This run uses the ASAP7 PDK with modified .lib files. The gates' delay, capacitance and power values were changed, so the results differ from those of the original ASAP7. The other PDK files (.lef, .gds, wire RC) are unchanged.

**config.mk**
```make
export PLATFORM = asap7
export DESIGN_NAME = host_tx_arb
export DESIGN_NICKNAME = d
export VERILOG_FILES = /design/src/rtl/host_tx_arb_pkg.sv /design/src/rtl/host_tx_arb_rr_pick.sv /design/src/rtl/host_tx_arb.sv
export SDC_FILE = /design/constraint.sdc
export NUM_CORES = 1
export LEC_CHECK = 0
export ABC_CLOCK_PERIOD_IN_PS = 960
export BUFFER_PORTS_ARGS = -buffer_cell BUFx2_ASAP7_75t_R
export CAP_MARGIN = 30
export CORE_MARGIN = 1.5
export CORE_UTILIZATION = 61
export CORNER = TC
export CTS_BUF_LIST = BUFx4_ASAP7_75t_R
export DETAILED_ROUTE_END_ITERATION = 8
export HOLD_SLACK_MARGIN = 8.0
export PLACE_DENSITY = 0.95
export SLEW_MARGIN = 20
export SYNTH_ARGS = -nofsm -noshare
export SYNTH_HDL_FRONTEND = slang
export SYNTH_HIERARCHICAL = 1
export SYNTH_MINIMUM_KEEP_SIZE = 0
export SYNTH_SLANG_ARGS = --single-unit
export TC_NLDM_LIB_FILES = /design/modified/asap7sc7p5t_AO_RVT_TT_nldm_211120.lib /design/modified/asap7sc7p5t_INVBUF_RVT_TT_nldm_220122.lib /design/modified/asap7sc7p5t_OA_RVT_TT_nldm_211120.lib /design/modified/asap7sc7p5t_SIMPLE_RVT_TT_nldm_211120.lib /design/modified/asap7sc7p5t_SEQ_RVT_TT_nldm_220123.lib
```
**constraint.sdc**
```tcl
# times in ps, capacitances in fF
create_clock -name clk -period 960 [get_ports clk]
set_input_delay 240 -clock clk [delete_from_list [all_inputs] [get_ports clk]]
set_output_delay 240 -clock clk [all_outputs]
set_load 5 [all_outputs]
```
**src/rtl/host_tx_arb_pkg.sv**
```systemverilog
// Shared definitions for the host UART transmit arbiter: FSM state codes,
// default sizing and the round-robin pointer helper.
package host_tx_arb_pkg;

  typedef enum logic [2:0] {
    ST_IDLE    = 3'd0,
    ST_LOAD    = 3'd1,
    ST_SEND    = 3'd2,
    ST_WAIT_HI = 3'd3,
    ST_WAIT_LO = 3'd4,
    ST_DONE    = 3'd5
  } state_e;

  localparam int DEF_N_REQ   = 4;
  localparam int DEF_LEN_W   = 5;
  localparam int DEF_TIMEOUT = 1023;

  // Next round-robin start point: one past v, wrapping n-1 back to 0.
  function automatic int wrap_inc(input int v, input int n);
    return (v == n - 1) ? 0 : v + 1;
  endfunction

endpackage

```
**src/rtl/host_tx_arb_rr_pick.sv**
```systemverilog
// Combinational round-robin picker: scans req starting at ptr, wrapping,
// and returns the first set bit as a one-hot grant plus its index.
module host_tx_arb_rr_pick #(
  parameter int N_REQ = 4,
  parameter int IW    = $clog2(N_REQ)
) (
  input  logic [N_REQ-1:0] req,
  input  logic [IW-1:0]    ptr,
  output logic [N_REQ-1:0] gnt,
  output logic [IW-1:0]    idx,
  output logic             any
);

  always_comb begin
    gnt = '0;
    idx = '0;
    any = 1'b0;
    for (int k = 0; k < N_REQ; k++) begin
      int j;
      logic [IW-1:0] jj;
      j = int'(ptr) + k;
      if (j >= N_REQ) j = j - N_REQ;
      jj = IW'(j);
      if (!any && req[jj]) begin
        any     = 1'b1;
        gnt[jj] = 1'b1;
        idx     = jj;
      end
    end
  end

endmodule

```
**src/rtl/host_tx_arb.sv**
```systemverilog
// Packet-granular round-robin arbiter sharing one UART transmitter among
// N_REQ byte-stream requesters, with a per-byte busy-rise timeout.
module host_tx_arb
  import host_tx_arb_pkg::*;
#(
  parameter int N_REQ   = DEF_N_REQ,
  parameter int LEN_W   = DEF_LEN_W,
  parameter int TIMEOUT = DEF_TIMEOUT
) (
  input  logic                   clk,
  input  logic                   nRst,
  input  logic [N_REQ-1:0]       req,
  input  logic [N_REQ*LEN_W-1:0] len,
  input  logic [N_REQ*8-1:0]     data,
  output logic [N_REQ-1:0]       gnt,
  output logic [N_REQ-1:0]       ack,
  output logic [7:0]             tx_data,
  output logic                   tx_send,
  input  logic                   tx_busy,
  output logic                   timeout_err,
  output logic [2:0]             status
);

  localparam int IW = $clog2(N_REQ);
  localparam int TW = $clog2(TIMEOUT + 1);

  logic [LEN_W-1:0] len_a  [N_REQ];
  logic [7:0]       data_a [N_REQ];

  for (genvar i = 0; i < N_REQ; i++) begin : g_unpack
    assign len_a[i]  = len[i*LEN_W +: LEN_W];
    assign data_a[i] = data[i*8 +: 8];
  end

  state_e           state_q, state_d;
  logic [N_REQ-1:0] gnt_q, gnt_d;
  logic [N_REQ-1:0] ack_q, ack_d;
  logic [7:0]       tx_data_q, tx_data_d;
  logic             tx_send_q, tx_send_d;
  logic             to_q, to_d;
  logic [IW-1:0]    ptr_q, ptr_d;
  logic [IW-1:0]    idx_q, idx_d;
  logic [LEN_W-1:0] rem_q, rem_d;
  logic [TW-1:0]    timer_q, timer_d;

  logic [N_REQ-1:0] pick_gnt;
  logic [IW-1:0]    pick_idx;
  logic             pick_any;

  host_tx_arb_rr_pick #(.N_REQ(N_REQ), .IW(IW)) u_pick (
    .req (req),
    .ptr (ptr_q),
    .gnt (pick_gnt),
    .idx (pick_idx),
    .any (pick_any)
  );

  // Every transition into DONE also drops gnt, so gnt falls together with
  // the end of the packet rather than one cycle later.
  always_comb begin
    state_d   = state_q;
    gnt_d     = gnt_q;
    ack_d     = '0;
    tx_data_d = tx_data_q;
    tx_send_d = 1'b0;
    to_d      = 1'b0;
    ptr_d     = ptr_q;
    idx_d     = idx_q;
    rem_d     = rem_q;
    timer_d   = timer_q;
    case (state_q)
      ST_IDLE: begin
        if (pick_any) begin
          gnt_d   = pick_gnt;
          idx_d   = pick_idx;
          rem_d   = len_a[pick_idx];
          state_d = ST_LOAD;
        end
      end
      ST_LOAD: begin
        if (rem_q == '0 || !req[idx_q]) begin
          gnt_d   = '0;
          state_d = ST_DONE;
        end else if (!tx_busy) begin
          state_d = ST_SEND;
        end
      end
      ST_SEND: begin
        tx_data_d    = data_a[idx_q];
        tx_send_d    = 1'b1;
        ack_d[idx_q] = 1'b1;
        rem_d        = rem_q - 1'b1;
        timer_d      = '0;
        state_d      = ST_WAIT_HI;
      end
      ST_WAIT_HI: begin
        if (tx_busy) begin
          state_d = ST_WAIT_LO;
        end else if (timer_q == TW'(TIMEOUT)) begin
          to_d    = 1'b1;
          gnt_d   = '0;
          state_d = ST_DONE;
        end else if (timer_q != '1) begin
          timer_d = timer_q + 1'b1;
        end
      end
      ST_WAIT_LO: begin
        if (!tx_busy) begin
          if (rem_q != '0 && req[idx_q]) begin
            state_d = ST_SEND;
          end else begin
            gnt_d   = '0;
            state_d = ST_DONE;
          end
        end
      end
      ST_DONE: begin
        gnt_d   = '0;
        ptr_d   = IW'(wrap_inc(int'(idx_q), N_REQ));
        state_d = ST_IDLE;
      end
      default: begin
        gnt_d   = '0;
        state_d = ST_IDLE;
      end
    endcase
  end

  always_ff @(posedge clk or negedge nRst) begin
    if (!nRst) begin
      state_q   <= ST_IDLE;
      gnt_q     <= '0;
      ack_q     <= '0;
      tx_data_q <= '0;
      tx_send_q <= 1'b0;
      to_q      <= 1'b0;
      ptr_q     <= '0;
      idx_q     <= '0;
      rem_q     <= '0;
      timer_q   <= '0;
    end else begin
      state_q   <= state_d;
      gnt_q     <= gnt_d;
      ack_q     <= ack_d;
      tx_data_q <= tx_data_d;
      tx_send_q <= tx_send_d;
      to_q      <= to_d;
      ptr_q     <= ptr_d;
      idx_q     <= idx_d;
      rem_q     <= rem_d;
      timer_q   <= timer_d;
    end
  end

  assign gnt         = gnt_q;
  assign ack         = ack_q;
  assign tx_data     = tx_data_q;
  assign tx_send     = tx_send_q;
  assign timeout_err = to_q;
  assign status      = state_q;

endmodule

```
**asap7_excerpts/config.mk**
```make
# From asap7/config.mk (excerpt)
# The design's config.mk overrides what is set with ?=.
export DONT_USE_CELLS          = *x1p*_ASAP7* *xp*_ASAP7*
export DONT_USE_CELLS          += SDF* ICG*
export PLACE_DENSITY ?= 0.60
export MIN_ROUTING_LAYER       ?= M2
export MIN_CLK_ROUTING_LAYER   ?= M4
export MAX_ROUTING_LAYER       ?= M7
```
**asap7_excerpts/tech.lef**
```lef
# From asap7/lef/asap7_tech_1x_201209.lef (excerpt)
LAYER M2
  TYPE ROUTING ;
  DIRECTION HORIZONTAL ;
  WIDTH 0.018 ;
  PITCH 0.045 0.036 ;
END M2
LAYER M3
  TYPE ROUTING ;
  DIRECTION VERTICAL ;
  PITCH 0.036 ;
  WIDTH 0.018 ;
END M3
LAYER M4
  TYPE ROUTING ;
  DIRECTION HORIZONTAL ;
  PITCH 0.048 ;
  WIDTH 0.024 ;
END M4
LAYER M5
  TYPE ROUTING ;
  DIRECTION VERTICAL ;
  PITCH 0.048 ;
  WIDTH 0.024 ;
END M5
LAYER M6
  TYPE ROUTING ;
  DIRECTION HORIZONTAL ;
  PITCH 0.064 ;
  WIDTH 0.032 ;
END M6
LAYER M7
  TYPE ROUTING ;
  DIRECTION VERTICAL ;
  PITCH 0.064 ;
  WIDTH 0.032 ;
  TYPE ROUTING ;
  DIRECTION VERTICAL ;
END M7
# From asap7/lef/asap7sc7p5t_28_R_1x_220121a.lef (excerpt)
SITE asap7sc7p5t
  CLASS CORE ;
  SIZE 0.054 BY 0.270 ;
END asap7sc7p5t
```
**asap7_excerpts/setRC.tcl**
```tcl
# From asap7/setRC.tcl (excerpt)
# Resistance in kohm and capacitance in fF, per um of wire. Final timing uses extracted values instead.
set_layer_rc -layer M2 -resistance 4.62311E-02 -capacitance 1.84542E-01
set_layer_rc -layer M3 -resistance 3.63251E-02 -capacitance 1.53955E-01
set_layer_rc -layer M4 -resistance 2.03083E-02 -capacitance 1.89434E-01
set_layer_rc -layer M5 -resistance 1.93005E-02 -capacitance 1.71593E-01
set_layer_rc -layer M6 -resistance 1.18619E-02 -capacitance 1.76146E-01
set_layer_rc -layer M7 -resistance 1.25311E-02 -capacitance 1.47030E-01
set_wire_rc -signal -resistance 3.23151E-02 -capacitance 1.73323E-01
set_wire_rc -clock -resistance 5.13971E-02 -capacitance 1.44549E-01
```
**asap7_excerpts/modified/cells.lib**
```liberty
/* modified .lib (not the original values) */
/* An excerpt, not the whole library; the values are the modified ones that the flow read. It holds,
   for a selection of cell families, the type with the most instances after synthesis of the first
   run. It also covers part of the worst setup path after layout of the first run. Delay tables are
   given for some arcs of that path, cut to the rows and columns near its slews and loads. Of an
   arc's conditions, only those that set its delay on the path are kept. Further tables are
   examples, with their first few index points only. Units and nominal conditions, the same in each
   file, are given once. Everything else is left out. */
/* /design/modified/asap7sc7p5t_AO_RVT_TT_nldm_211120.lib (modified) */
library (asap7sc7p5t_AO_RVT_TT_nldm_211120) {
  delay_model : table_lookup;
  capacitive_load_unit (1,ff);
  leakage_power_unit : "1pW";
  time_unit : "1ps";
  voltage_unit : "1V";
  input_threshold_pct_fall : 50;
  input_threshold_pct_rise : 50;
  nom_voltage : 0.7;
  output_threshold_pct_fall : 50;
  output_threshold_pct_rise : 50;
  slew_lower_threshold_pct_fall : 10;
  slew_lower_threshold_pct_rise : 10;
  slew_upper_threshold_pct_fall : 90;
  slew_upper_threshold_pct_rise : 90;
  lu_table_template (delay_template_7x7_x1) {
    variable_1 : input_net_transition;
    variable_2 : total_output_net_capacitance;
  }
  power_lut_template (power_template_7x7_x1) {
    variable_1 : input_transition_time;
    variable_2 : total_output_net_capacitance;
  }
  cell (AO21x1_ASAP7_75t_R) {
    area : 0.08748;
    leakage_power () {
      value : 106.773;
    }
    pin (Y) {
      direction : output;
      function : "(A1 * A2) + (B)";
      timing () {
        related_pin : "A2";
        timing_sense : positive_unate;
        timing_type : combinational;
        cell_fall (delay_template_7x7_x1) {
          index_1 ("10, 20, 40");
          index_2 ("0.72, 1.44");
          values ( \
            "28.6525, 32.9108", \
            "32.9074, 37.1541", \
            "39.8693, 44.2983" \
          );
        }
      }
      timing () {
        related_pin : "B";
        timing_sense : positive_unate;
        timing_type : combinational;
        when : "(!A1 * A2)";
        cell_rise (delay_template_7x7_x1) {
          index_1 ("10, 20, 40, 80");
          index_2 ("0.72, 1.44");
          values ( \
            "21.8756, 26.2335", \
            "26.061, 30.4322", \
            "31.9077, 36.3482", \
            "39.8474, 44.3984" \
          );
        }
        cell_fall (delay_template_7x7_x1) {
          index_1 ("40, 80");
          index_2 ("0.72, 1.44, 2.88");
          values ( \
            "40.8078, 45.2259, 52.7805", \
            "49.5601, 54.1831, 61.9749" \
          );
        }
      }
      internal_power () {
        related_pin : "B";
        when : "(!A1 * !A2)";
        rise_power (power_template_7x7_x1) {
          index_1 ("5, 10, 20");
          index_2 ("0.72, 1.44, 2.88");
          values ( \
            "0.174855, 0.181868, 0.18761", \
            "0.167658, 0.174275, 0.180228", \
            "0.160606, 0.166183, 0.173695" \
          );
        }
      }
    }
    pin (A1) {
      direction : input;
      capacitance : 0.417019;
    }
    pin (A2) {
      direction : input;
      capacitance : 0.427515;
    }
    pin (B) {
      direction : input;
      capacitance : 0.428053;
    }
  }
  cell (AOI211x1_ASAP7_75t_R) {
    area : 0.17496;
    pin (Y) {
      direction : output;
      function : "(!A1 * !B * !C) + (!A2 * !B * !C)";
      timing () {
        related_pin : "A2";
        timing_sense : negative_unate;
        timing_type : combinational;
        cell_rise (delay_template_7x7_x1) {
          index_1 ("5, 10, 20");
          index_2 ("0.72, 1.44, 2.88");
          values ( \
            "18.7075, 24.7169, 36.5514", \
            "20.3682, 26.4433, 38.3427", \
            "23.2384, 29.4079, 41.3913" \
          );
        }
      }
    }
    pin (A1) {
      direction : input;
      capacitance : 0.616014;
    }
    pin (A2) {
      direction : input;
      capacitance : 0.678794;
    }
    pin (B) {
      direction : input;
      capacitance : 0.660504;
    }
    pin (C) {
      direction : input;
      capacitance : 0.723143;
    }
  }
}
/* /design/modified/asap7sc7p5t_INVBUF_RVT_TT_nldm_220122.lib (modified) */
library (asap7sc7p5t_INVBUF_RVT_TT_nldm_211120) {
  lu_table_template (delay_template_7x7_x1) {
    variable_1 : input_net_transition;
    variable_2 : total_output_net_capacitance;
  }
  cell (BUFx2_ASAP7_75t_R) {
    area : 0.0729;
    leakage_power () {
      value : 169.168;
    }
    pin (Y) {
      direction : output;
      function : "A";
      timing () {
        related_pin : "A";
        timing_sense : positive_unate;
        timing_type : combinational;
        cell_fall (delay_template_7x7_x1) {
          index_1 ("5, 10");
          index_2 ("2.88, 5.76, 11.52, 23.04");
          values ( \
            "20.8722, 25.9771, 35.3649, 53.6349", \
            "22.528, 27.6335, 37.0218, 55.3252" \
          );
        }
      }
    }
    pin (A) {
      direction : input;
      capacitance : 0.480851;
    }
  }
  cell (INVx1_ASAP7_75t_R) {
    area : 0.04374;
    leakage_power () {
      value : 47.5777;
    }
    pin (Y) {
      direction : output;
      function : "!A";
      timing () {
        related_pin : "A";
        timing_sense : negative_unate;
        timing_type : combinational;
        cell_rise (delay_template_7x7_x1) {
          index_1 ("5, 10");
          index_2 ("0.72, 1.44");
          values ( \
            "9.04837, 12.892", \
            "11.3962, 15.2168" \
          );
        }
      }
    }
    pin (A) {
      direction : input;
      capacitance : 0.446348;
    }
  }
}
/* /design/modified/asap7sc7p5t_OA_RVT_TT_nldm_211120.lib (modified) */
library (asap7sc7p5t_OA_RVT_TT_nldm_211120) {
  lu_table_template (delay_template_7x7_x1) {
    variable_1 : input_net_transition;
    variable_2 : total_output_net_capacitance;
  }
  power_lut_template (power_template_7x7_x1) {
    variable_1 : input_transition_time;
    variable_2 : total_output_net_capacitance;
  }
  cell (OA211x2_ASAP7_75t_R) {
    area : 0.11664;
    leakage_power () {
      value : 186.966;
    }
    pin (Y) {
      direction : output;
      function : "(A1 * B * C) + (A2 * B * C)";
      timing () {
        related_pin : "A1";
        timing_sense : positive_unate;
        timing_type : combinational;
        cell_rise (delay_template_7x7_x1) {
          index_1 ("5, 10");
          index_2 ("1.44, 2.88, 5.76");
          values ( \
            "23.7048, 27.4773, 33.7758", \
            "24.9744, 28.7516, 35.0427" \
          );
        }
      }
      internal_power () {
        related_pin : "C";
        when : "(!A1 * A2 * B)";
        rise_power (power_template_7x7_x1) {
          index_1 ("5, 10, 20");
          index_2 ("1.44, 2.88, 5.76");
          values ( \
            "0.176977, 0.182791, 0.190218", \
            "0.175124, 0.181068, 0.189005", \
            "0.173804, 0.179292, 0.186752" \
          );
        }
      }
    }
    pin (A1) {
      direction : input;
      capacitance : 0.356307;
    }
    pin (A2) {
      direction : input;
      capacitance : 0.377343;
    }
    pin (B) {
      direction : input;
      capacitance : 0.287483;
    }
    pin (C) {
      direction : input;
      capacitance : 0.295251;
    }
  }
}
/* /design/modified/asap7sc7p5t_SIMPLE_RVT_TT_nldm_211120.lib (modified) */
library (asap7sc7p5t_SIMPLE_RVT_TT_nldm_211120) {
  lu_table_template (delay_template_7x7_x1) {
    variable_1 : input_net_transition;
    variable_2 : total_output_net_capacitance;
  }
  cell (AND2x2_ASAP7_75t_R) {
    area : 0.08748;
    leakage_power () {
      value : 143.795;
    }
    pin (Y) {
      direction : output;
      function : "(A * B)";
      timing () {
        related_pin : "A";
        timing_sense : positive_unate;
        timing_type : combinational;
        cell_rise (delay_template_7x7_x1) {
          index_1 ("5, 10");
          index_2 ("1.44, 2.88, 5.76");
          values ( \
            "22.7611, 26.9582, 34.2503", \
            "24.1799, 28.3643, 35.6845" \
          );
        }
      }
    }
    pin (A) {
      direction : input;
      capacitance : 0.376994;
    }
    pin (B) {
      direction : input;
      capacitance : 0.410531;
    }
  }
  cell (NAND2x1_ASAP7_75t_R) {
    area : 0.08748;
    leakage_power () {
      value : 76.6378;
    }
    pin (Y) {
      direction : output;
      function : "(!A) + (!B)";
      timing () {
        related_pin : "A";
        timing_sense : negative_unate;
        timing_type : combinational;
        cell_rise (delay_template_7x7_x1) {
          index_1 ("5, 10");
          index_2 ("0.72, 1.44");
          values ( \
            "11.311, 14.542", \
            "13.1808, 16.5179" \
          );
        }
      }
    }
    pin (A) {
      direction : input;
      capacitance : 1.0595;
    }
    pin (B) {
      direction : input;
      capacitance : 1.05965;
    }
  }
  cell (NOR2x1_ASAP7_75t_R) {
    area : 0.08748;
    pin (Y) {
      direction : output;
      function : "(!A * !B)";
      timing () {
        related_pin : "A";
        timing_sense : negative_unate;
        timing_type : combinational;
        cell_fall (delay_template_7x7_x1) {
          index_1 ("160, 320");
          index_2 ("0.72, 1.44, 2.88");
          values ( \
            "37.7285, 45.4273, 58.4414", \
            "51.6663, 61.9831, 79.3955" \
          );
        }
      }
    }
    pin (A) {
      direction : input;
      capacitance : 0.941278;
    }
    pin (B) {
      direction : input;
      capacitance : 0.956149;
    }
  }
  cell (NOR3x1_ASAP7_75t_R) {
    area : 0.16038;
    leakage_power () {
      value : 82.4437;
    }
    pin (Y) {
      direction : output;
      function : "(!A * !B * !C)";
    }
    pin (A) {
      direction : input;
      capacitance : 1.23689;
    }
    pin (B) {
      direction : input;
      capacitance : 1.20152;
    }
    pin (C) {
      direction : input;
      capacitance : 1.16109;
    }
  }
  cell (OR3x1_ASAP7_75t_R) {
    area : 0.08748;
    leakage_power () {
      value : 122.495;
    }
    pin (Y) {
      direction : output;
      function : "(A) + (B) + (C)";
      timing () {
        related_pin : "A";
        timing_sense : positive_unate;
        timing_type : combinational;
        cell_rise (delay_template_7x7_x1) {
          index_1 ("5, 10");
          index_2 ("0.72, 1.44");
          values ( \
            "20.7553, 25.5294", \
            "23.3694, 28.1344" \
          );
        }
      }
    }
    pin (A) {
      direction : input;
      capacitance : 0.603339;
    }
    pin (B) {
      direction : input;
      capacitance : 0.564123;
    }
    pin (C) {
      direction : input;
      capacitance : 0.564415;
    }
  }
  cell (TIEHIx1_ASAP7_75t_R) {
    area : 0.04374;
    leakage_power () {
      value : 0.754076;
    }
    pin (H) {
      direction : output;
      function : "1";
    }
  }
  cell (XOR2x2_ASAP7_75t_R) {
    area : 0.16038;
    leakage_power () {
      value : 308.691;
    }
    pin (Y) {
      direction : output;
      function : "(A * !B) + (!A * B)";
      timing () {
        related_pin : "A";
        timing_sense : positive_unate;
        timing_type : combinational;
        when : "!B";
        cell_rise (delay_template_7x7_x1) {
          index_1 ("5, 10, 20");
          index_2 ("1.44, 2.88, 5.76");
          values ( \
            "23.2933, 27.2437, 34.0141", \
            "24.5131, 28.4608, 35.2311", \
            "26.7749, 30.7042, 37.4509" \
          );
        }
      }
    }
    pin (A) {
      direction : input;
      capacitance : 0.764295;
    }
    pin (B) {
      direction : input;
      capacitance : 0.806786;
    }
  }
}
/* /design/modified/asap7sc7p5t_SEQ_RVT_TT_nldm_220123.lib (modified) */
library (asap7sc7p5t_SEQ_RVT_TT_nldm_220123) {
  lu_table_template (delay_template_7x7) {
    variable_1 : input_net_transition;
    variable_2 : total_output_net_capacitance;
  }
  power_lut_template (passive_power_template_7x1) {
    variable_1 : input_transition_time;
  }
  cell (DFFASRHQNx1_ASAP7_75t_R) {
    area : 0.37908;
    leakage_power () {
      value : 233.73;
    }
    pin (QN) {
      direction : output;
      function : "IQN";
      timing () {
        related_pin : "CLK";
        timing_sense : non_unate;
        timing_type : rising_edge;
        cell_rise (delay_template_7x7) {
          index_1 ("5, 10, 20");
          index_2 ("0.72, 1.44, 2.88");
          values ( \
            "49.7474, 54.7784, 63.0516", \
            "51.4204, 56.4497, 64.7285", \
            "54.6751, 59.7213, 67.9911" \
          );
        }
      }
    }
    pin (CLK) {
      direction : input;
      capacitance : 0.370319;
      internal_power () {
        when : "(!D * !RESETN * !SETN * !QN)";
        rise_power (passive_power_template_7x1) {
          index_1 ("5, 10");
          values ( \
            "0.339108, 0.335417" \
          );
        }
      }
    }
    pin (D) {
      direction : input;
      capacitance : 0.449343;
    }
    pin (RESETN) {
      direction : input;
      capacitance : 0.591832;
    }
    pin (SETN) {
      direction : input;
      capacitance : 0.86356;
    }
    ff (IQN,IQNN) {
      clear : "!SETN";
      clocked_on : "CLK";
      next_state : "!D";
      preset : "!RESETN";
    }
  }
}
```
Results with the modified .lib:
## The excerpt's cells in the synthesized netlist of the first run

Cells by type:

| cell type | count | area of all instances (µm²) |
|---|---|---|
| AO21x1 | 46 | 4.024 |
| INVx1 | 45 | 1.968 |
| DFFASRHQNx1 | 40 | 15.163 |
| BUFx2 | 39 | 2.843 |
| OA211x2 | 26 | 3.033 |
| AND2x2 | 21 | 1.837 |
| NAND2x1 | 21 | 1.837 |
| OR3x1 | 16 | 1.400 |
| NOR3x1 | 6 | 0.962 |
| NOR2x1 | 6 | 0.525 |
| XOR2x2 | 2 | 0.321 |
| AOI211x1 | 1 | 0.175 |
| TIEHIx1 | 1 | 0.044 |
| types not in the excerpt (26) | 110 | 12.145 |
| total | 380 | 46.277 |

## Slew, load and delay along the final worst setup path of the first run

With extracted wires. A load is pins plus wire; the timer also models wire resistance, so a delay can differ from the table's value at that load.

| start of the path | value |
|---|---|
| path type | input to register |
| input arrival | 240.0 ps |

Arcs:

| cell type | arc | edges | input wire delay (ps) | slew at the input (ps) | load capacitance (fF) | cell delay (ps) |
|---|---|---|---|---|---|---|
| BUFx2 | A -> Y | fall -> fall | 0.0 | 0.1 | 8.67 | 28.5 |
| AO21x1 | A2 -> Y | fall -> fall | 1.1 | 34.7 | 0.73 | 38.1 |
| AO21x1 | A2 -> Y | fall -> fall | 0.1 | 16.2 | 0.83 | 31.9 |
| AOI22x1 | B1 -> Y | fall -> rise | 0.1 | 16.0 | 16.62 | 106.1 |
| NOR2x1 | A -> Y | rise -> fall | 4.3 | 224.7 | 0.52 | 40.9 |
| AO21x1 | B -> Y | fall -> fall | 0.0 | 44.3 | 0.70 | 41.6 |
| AOI211x1 | A2 -> Y | fall -> rise | 0.0 | 18.9 | 0.58 | 21.7 |
| AO21x1 | B -> Y | rise -> rise | 0.0 | 36.1 | 0.37 | 28.6 |
| AO22x1 | A2 -> Y | rise -> rise | 0.0 | 12.5 | 0.62 | 32.8 |

| end of the path | value |
|---|---|
| arrival time | 616.0 ps |
| required time | 995.4 ps |
| path slack | 379.4 ps |

Results with the modified .lib:
==> results of run 1 <==
[logic make-up (layout without fill, tap and decap cells)]
group                     Yosys count  after routing
buffers and inverters             106            141
and+or+nand+nor                   117            117
DFF                                40             40
other                               1             40
AOI/OAI and AO/OA                 114            114
xor gates and xnor gates            2              2
[flip-flops by register name (all words and copies together), names as in the netlist]
name and flops:
idx_q 2, gnt 4, tx_data 8, ack 4
ptr_q 2, status 3, timeout_err 1, tx_send 1
rem_q 5, timer_q 10
[metrics by stage]
stage	cell area (um2)	utilization [%]
after floorplan	48.0	-
after global placement	50.8	69.8
after detailed placement	50.8	69.8
after CTS	51.6	70.9
after global routing	51.6	70.9
final	51.6	70.9
[layout by cell type, fill, tap and decap left out, types with 3 or more instances in the layout]
cell / Yosys / final
OR4x1: 9 / 9
NOR2x1: 6 / 6
INVx1: 45 / 45
AND2x2: 21 / 21
OR2x2: 10 / 10
OAI22x1: 3 / 3
OR3x1: 16 / 16
INVx4: 2 / 4
INVx2: 5 / 5
NAND2x1: 21 / 21
BUFx2: 39 / 79
OAI21x1: 5 / 5
AND5x1: 3 / 3
NOR3x1: 6 / 6
AOI21x1: 6 / 6
BUFx4: 0 / 5
OA21x2: 17 / 17
AND4x1: 3 / 3
AND3x1: 11 / 11
AO21x1: 46 / 46
AND4x2: 3 / 3
DFFASRHQNx1: 40 / 40
OR5x1: 5 / 5
OA211x2: 26 / 26
TIEHIx1: 1 / 40
AO22x1: 3 / 3
[routing by layer]
metal	share of wire, %	vias up
M1	-	1385
M2	34	1849
M3	49	287
M4	15	31
M5	2.2	0
M6	0	0
M7	0	-
[how the worst max path moves through the flow]
stage | end | start
floorplan | rem_q[4] | req[1]
global placement | rem_q[2] | req[0]
detailed placement | rem_q[2] | req[0]
CTS | rem_q[2] | req[0]
global route | rem_q[2] | req[0]
finish | rem_q[2] | req[0]
[synth_stat cells (10+ instances only)]
master and number:
AND2x2 21, AND3x1 11, AO21x1 46, BUFx2 39
BUFx6f 10, DFFASRHQNx1 40, INVx1 45, NAND2x1 21
OA211x2 26, OA21x2 17, OR2x2 10, OR3x1 16
[final cells by class]
type / instances / area (um2) / area share [%]
Multi-Input combinational cell: 233 / 23.7 / 46.0
Sequential cell: 40 / 15.2 / 29.4
Timing Repair Buffer: 79 / 5.76 / 11.2
Inverter: 54 / 2.61 / 5.06
Tap cell: 62 / 1.81 / 3.51
Tie cell: 40 / 1.75 / 3.39
Clock buffer: 5 / 0.510 / 0.990
Clock inverter: 3 / 0.248 / 0.481
[power breakdown]
| part | switching (mW) | internal (mW) |
|---|---|---|
| logic | 0.0843 | 0.115 |
| clock network | 0.0148 | 0.0109 |
| registers | 0.0208 | 0.0823 |
| total | 0.120 | 0.208 |
==> impl_metrics.json, run 1 <==
{
  "status": "complete, no violations",
  "hold_start": "rem_q[1]",
  "wl_per_cell_um": 1.77,
  "start_kind": "input port",
  "wl_m4_um": 136,
  "crit_chain": "BUFx2 -> AO21x1 -> AO21x1 -> AOI22x1 -> NOR2x1 -> AO21x1 -> AOI211x1 -> AO21x1 -> AO22x1",
  "min_to": "rem_q[1]",
  "syn_to_final_growth_pct": 11.4,
  "drv_slew": 0,
  "fp.dieArea_um2": 137,
  "clock_latency_ps": 53,
  "min_period_ps": 581,
  "synthTopCellsByArea": "DFFASRHQNx1 33%, AO21x1 8.7%, OA211x2 6.6%, BUFx2 6.1%, INVx1 4.3%",
  "cts_inserted_buffers": 5,
  "synth_top_cell_by_area": "DFFASRHQNx1",
  "crit_top_cell": "AO21x1",
  "slowest_delay_ps": 106,
  "fmax_mhz": 1720,
  "cts_tree": "done",
  "yosysSeqAreaShare_pct": 32.8,
  "m2Wirelength_um": 309,
  "fin_nets": 512,
  "cp_max_fo": 21,
  "drcViolationCount": 0,
  "holdWs_ps": 59.1,
  "grtUsagem4_pct": 4.76,
  "cts_setup_buffers": 0,
  "clockBufferDepth": 2,
  "drtAntennaViolNets": 0,
  "holdPathStages": 1,
  "r2r_start": "ptr_q[1]",
  "end_kind": "register",
  "gp_congestion": 0.578,
  "p_leak_nw": 37.0,
  "grt_pass1_wl_mm": 1.52,
  "top_usage_layer": "M3",
  "vias": 3552,
  "finalSetupTns_ps": 0,
  "fill_cells": 369,
  "drt_wl_total_um": 914,
  "dr.pass1.iters": 4,
  "critPathSlowestCell": "AOI22x1",
  "setup_viol": 0,
  "hp-class": "register to register",
  "hold_buffers": 0,
  "crit_type": "input port to register",
  "critical_path_arrival_ps": 616,
  "worst_pin_slew_ps": 225,
  "crit_family": "compound AO/OA/AOI/OAI gates",
  "num_io_pins": 80,
  "cp.buffers_inverters": 1,
  "synth.avg_cell_area_um2": 0.122,
  "synthCells": 380,
  "final_cells": 516,
  "reg2reg_to": "rem_q[2]",
  "clock_sinks": 40,
  "avgViaCountPerCell": 6.88,
  "synth_top_area_share_pct": 32.8,
  "layout-drive-gt1-share_pct": 39.4,
  "io_buffers": 79,
  "synth_compound_area_share_pct": 26.2,
  "grt_setup_unrepaired": "false",
  "rows": 31,
  "path_depth": 9,
  "max-slew-margin-rel_pct": 29.7,
  "finalPower_mw": 0.328,
  "crit_required_ps": 995,
  "root_buffer": "BUFx4",
  "ys.flop_type": "DFFASRHQNx1",
  "grt_use_total_pct": 8.17,
  "wl_m3_um": 447,
  "rrSetupSlack_ps": 473,
  "core_area_um2": 72.8,
  "h-tree-depth": 2,
  "synthArstFlopShare_pct": 100,
  "maxCapViolCount": 0,
  "grt_pass1_vias": 3303,
  "post-dp-hpwl_um": 722,
  "grt-ovfl-total": 0,
  "synth_adder_area_share_pct": 0,
  "die_w_um": 11.7,
  "grt_use_m2_pct": 16.5,
  "period_share_pct": 60.5,
  "grt_use_m3_pct": 16.9,
  "synth_simple_gate_area_share_pct": 24.4,
  "synth_xor_xnor_area_share_pct": 0.693,
  "reg2reg_depth": 9,
  "first_iter_violations": 158,
  "synth_comb_area_leader": "compound AO/OA/AOI/OAI gates",
  "syn_area_um2": 46.3,
  "finalHoldViolCount": 0,
  "vdd_ir_drop_max_v": 0.00181,
  "grt_max_degree": 41,
  "synth-seq-cells": 40,
  "setup_ws_ps": 379,
  "dpl.cell_count": 508,
  "ys_types": 39,
  "start_util_pct": 63.6,
  "finClkSkew_ps": 3.69,
  "dp_slack_ps": 325,
  "yosysWarningCount": 33,
  "cts.repair.resized": 0,
  "antenna_cells": 0,
  "dieHeight_um": 11.7,
  "path_clk_slew_ps": 21,
  "power_density_nw_per_um2": 6360
}
Note: power is estimated with default switching activity, not from simulation.
==> run 2: changes to the inputs <==
ABC_AREA = 1   (was unset)
ABC_CLOCK_PERIOD_IN_PS = 580   (was 960)
CORE_UTILIZATION = 57   (was 61)
PLACE_DENSITY = 0.93   (was 0.95)
clock period = 580 ps   (was 960 ps; I/O delays follow)
Results with the modified .lib:
==> run 2 against run 1 <==
Cell area up 12%; combinational power up 130%; total power increased by 100%; clock power up 57%; die area is 10% higher; critical path depth up 4; global-route usage grew 0.092 points; synthesized area is 6.4% higher; largest cell class unchanged; highest routed layer unchanged; flip-flop and latch count did not move; critical path type is now register to register; sequential power grew 55%; count of clock-buffer cells in the layout stayed put; first-iteration DRC count shrank 64%.
==> impl_metrics.json, run 2 <==
{
  "path_clk_slew_ps": 20,
  "finalPower_mw": 0.658,
  "grt_setup_unrepaired": "false",
  "min_period_ps": 479,
  "fmax_mhz": 2090,
  "dr.pass1.iters": 3,
  "yosysMostFrequentCell": "INVx1",
  "vdd_ir_drop_max_v": 0.00290,
  "layout-drive-gt1-share_pct": 27.7,
  "hp-class": "register to register",
  "regMostFlops": "timer_q",
  "rrSetupSlack_ps": 101,
  "wl_per_cell_um": 1.72,
  "synth_top_cells_by_count": "75 x INVx1, 58 x OAI21x1, 51 x NAND2x1",
  "setup_ws_ps": 101,
  "drcViolationCount": 0,
  "maxCapViolCount": 0,
  "synth-seq-cells": 40,
  "grt_pass1_wl_mm": 1.66,
  "hold_buffers": 0,
  "p_leak_nw": 40.8,
  "rows": 33,
  "reg2reg_to": "rem_q[3]",
  "start_kind": "register",
  "m2Wirelength_um": 323,
  "wl_m3_um": 502,
  "cts_tree": "done",
  "setup_viol": 0,
  "largest_reg_flops": 10,
  "die_w_um": 12.3,
  "ys.flop_type": "DFFASRHQNx1",
  "drtAntennaViolNets": 0,
  "clock_sinks": 40,
  "holdWs_ps": 56.1,
  "h-tree-depth": 2,
  "core_area_um2": 82.3,
  "finClkSkew_ps": 3.14,
  "drt_wl_total_mm": 1.01,
  "finalSetupTns_ps": 0,
  "synth_top_cell_by_area": "DFFASRHQNx1",
  "cts_setup_buffers": 0,
  "max-slew-margin-rel_pct": 54.5,
  "power_density_nw_per_um2": 11400,
  "wl_m4_um": 109,
  "crit_type": "register to register",
  "top_layer_used": "M5",
  "status": "complete, no violations",
  "grt-ovfl-total": 0,
  "synth.avg_cell_area_um2": 0.121,
  "syn_area_um2": 49.2,
  "holdPathStages": 1,
  "dp_slack_ps": 49.4,
  "syn_to_final_growth_pct": 17.6,
  "period_share_pct": 82.6,
  "gp_congestion": 0.533,
  "synthCells": 406,
  "root_buffer": "BUFx4",
  "cts.repair.resized": 0,
  "antenna_cells": 0,
  "drv_slew": 0,
  "layout_common_cells": "79 x BUFx2, 75 x INVx1, 58 x OAI21x1, 51 x NAND2x1",
  "cp_max_fo": 23,
  "grt_pass1_vias": 3608,
  "critical_path_arrival_ps": 513,
  "dieHeight_um": 12.3,
  "first_iter_violations": 57,
  "seq_area_um2": 15.2,
  "multi_input_area_um2": 28.5,
  "cts_inserted_buffers": 5,
  "post-dp-hpwl_um": 838,
  "num_io_pins": 80,
  "synthTopCellsByArea": "DFFASRHQNx1 31%, OAI21x1 14%, NAND2x1 9.1%, INVx1 6.7%, NOR2x1 6.0%",
  "io_buffers": 79,
  "end_kind": "register",
  "worst_pin_slew_ps": 145,
  "post-route-util_pct": 70.4,
  "hold_start": "timer_q[8]",
  "crit_required_ps": 614,
  "r2r_start": "ptr_q[0]",
  "synth_top_area_share_pct": 30.8,
  "start_util_pct": 59.8,
  "fill_cells": 429,
  "finalHoldViolCount": 0,
  "clock_latency_ps": 53,
  "layout_commonest_cell": "BUFx2",
  "grt_use_total_pct": 8.27,
  "fp.dieArea_um2": 151,
  "clockBufferDepth": 2,
  "grt_max_degree": 41,
  "synthArstFlopShare_pct": 100,
  "yosysWarningCount": 33,
  "fin_nets": 575,
  "reg2reg_depth": 13,
  "min_to": "timer_q[8]",
  "yosysSeqAreaShare_pct": 30.8,
  "ys_types": 35,
  "vias": 3742,
  "avgViaCountPerCell": 6.42
}
## run 2: changes by cell type after synthesis, moves of 24 or more
cell	delta
NOR2x1	+28
AO21x1	-24
BUFx2	-27
INVx1	+30
NAND2x1	+30
OAI21x1	+53
## run 2: cell families after synthesis
logic type,synth area share [%]
other,0.0888
xor gates and xnor gates,2.64
AOI/OAI and AO/OA,29.2
buffers and inverters,11.2
DFF,30.8
and+or+nand+nor,26.1
## run 2: final cells by class
type,count,share of cell area (%)
clock buffers,5,0.881
clock inverters,3,0.352
inverters,82,6.75
multi-input cells,266,49.2
flip-flops and latches,40,26.2
well taps,66,3.32
tie cells,40,3.02
repair buffers,81,10.2
## run 2: worst max-delay path, stage by stage, from the launching register on
cell,delay (ps)
DFFASRHQNx1,56
INVx1,16
BUFx3,43
XOR2x1,50
NOR2x2,24
OAI21x1,38
NOR2x1,23
AOI21x1,24
NAND2x1,30
INVx1,54
AO21x1,40
OAI22x1,12
AO21x1,32
OAI22x1,11
## run 2: power by group
group	internal [mW]	switching, mW	leakage, nW	total, mW
Clock	0.0175	0.0229	0.930	0.0404
Combinational	0.203	0.254	34.7	0.457
Sequential	0.136	0.0242	5.19	0.160
Total	0.356	0.302	40.8	0.658
## run 2: worst max path at each step
stage	startpoint	end	depth (start not counted)
after floorplan	req[3]	rem_q[3]	13
after global placement	req[0]	rem_q[3]	15
after detailed placement	req[0]	rem_q[3]	15
after CTS	ptr_q[0]	rem_q[1]	13
after global routing	ptr_q[0]	rem_q[1]	14
final	ptr_q[0]	rem_q[3]	13
## run 2: per-stage QoR
| stage | area [um2] | std cells |
|---|---|---|
| detailed placement | 57.2 | 575 |
| CTS | 57.9 | 583 |
| global placement | 57.2 | 575 |
| floorplan | 50.9 | 445 |
| finish | 57.9 | 583 |
| global route | 57.9 | 583 |
## run 2: per-layer routing
layer	up-vias	track usage, %
M4	57	1.85
M3	244	17.4
M1	1476	-
M2	1965	17.4
M7	-	0
M6	0	0
M5	0	3.43
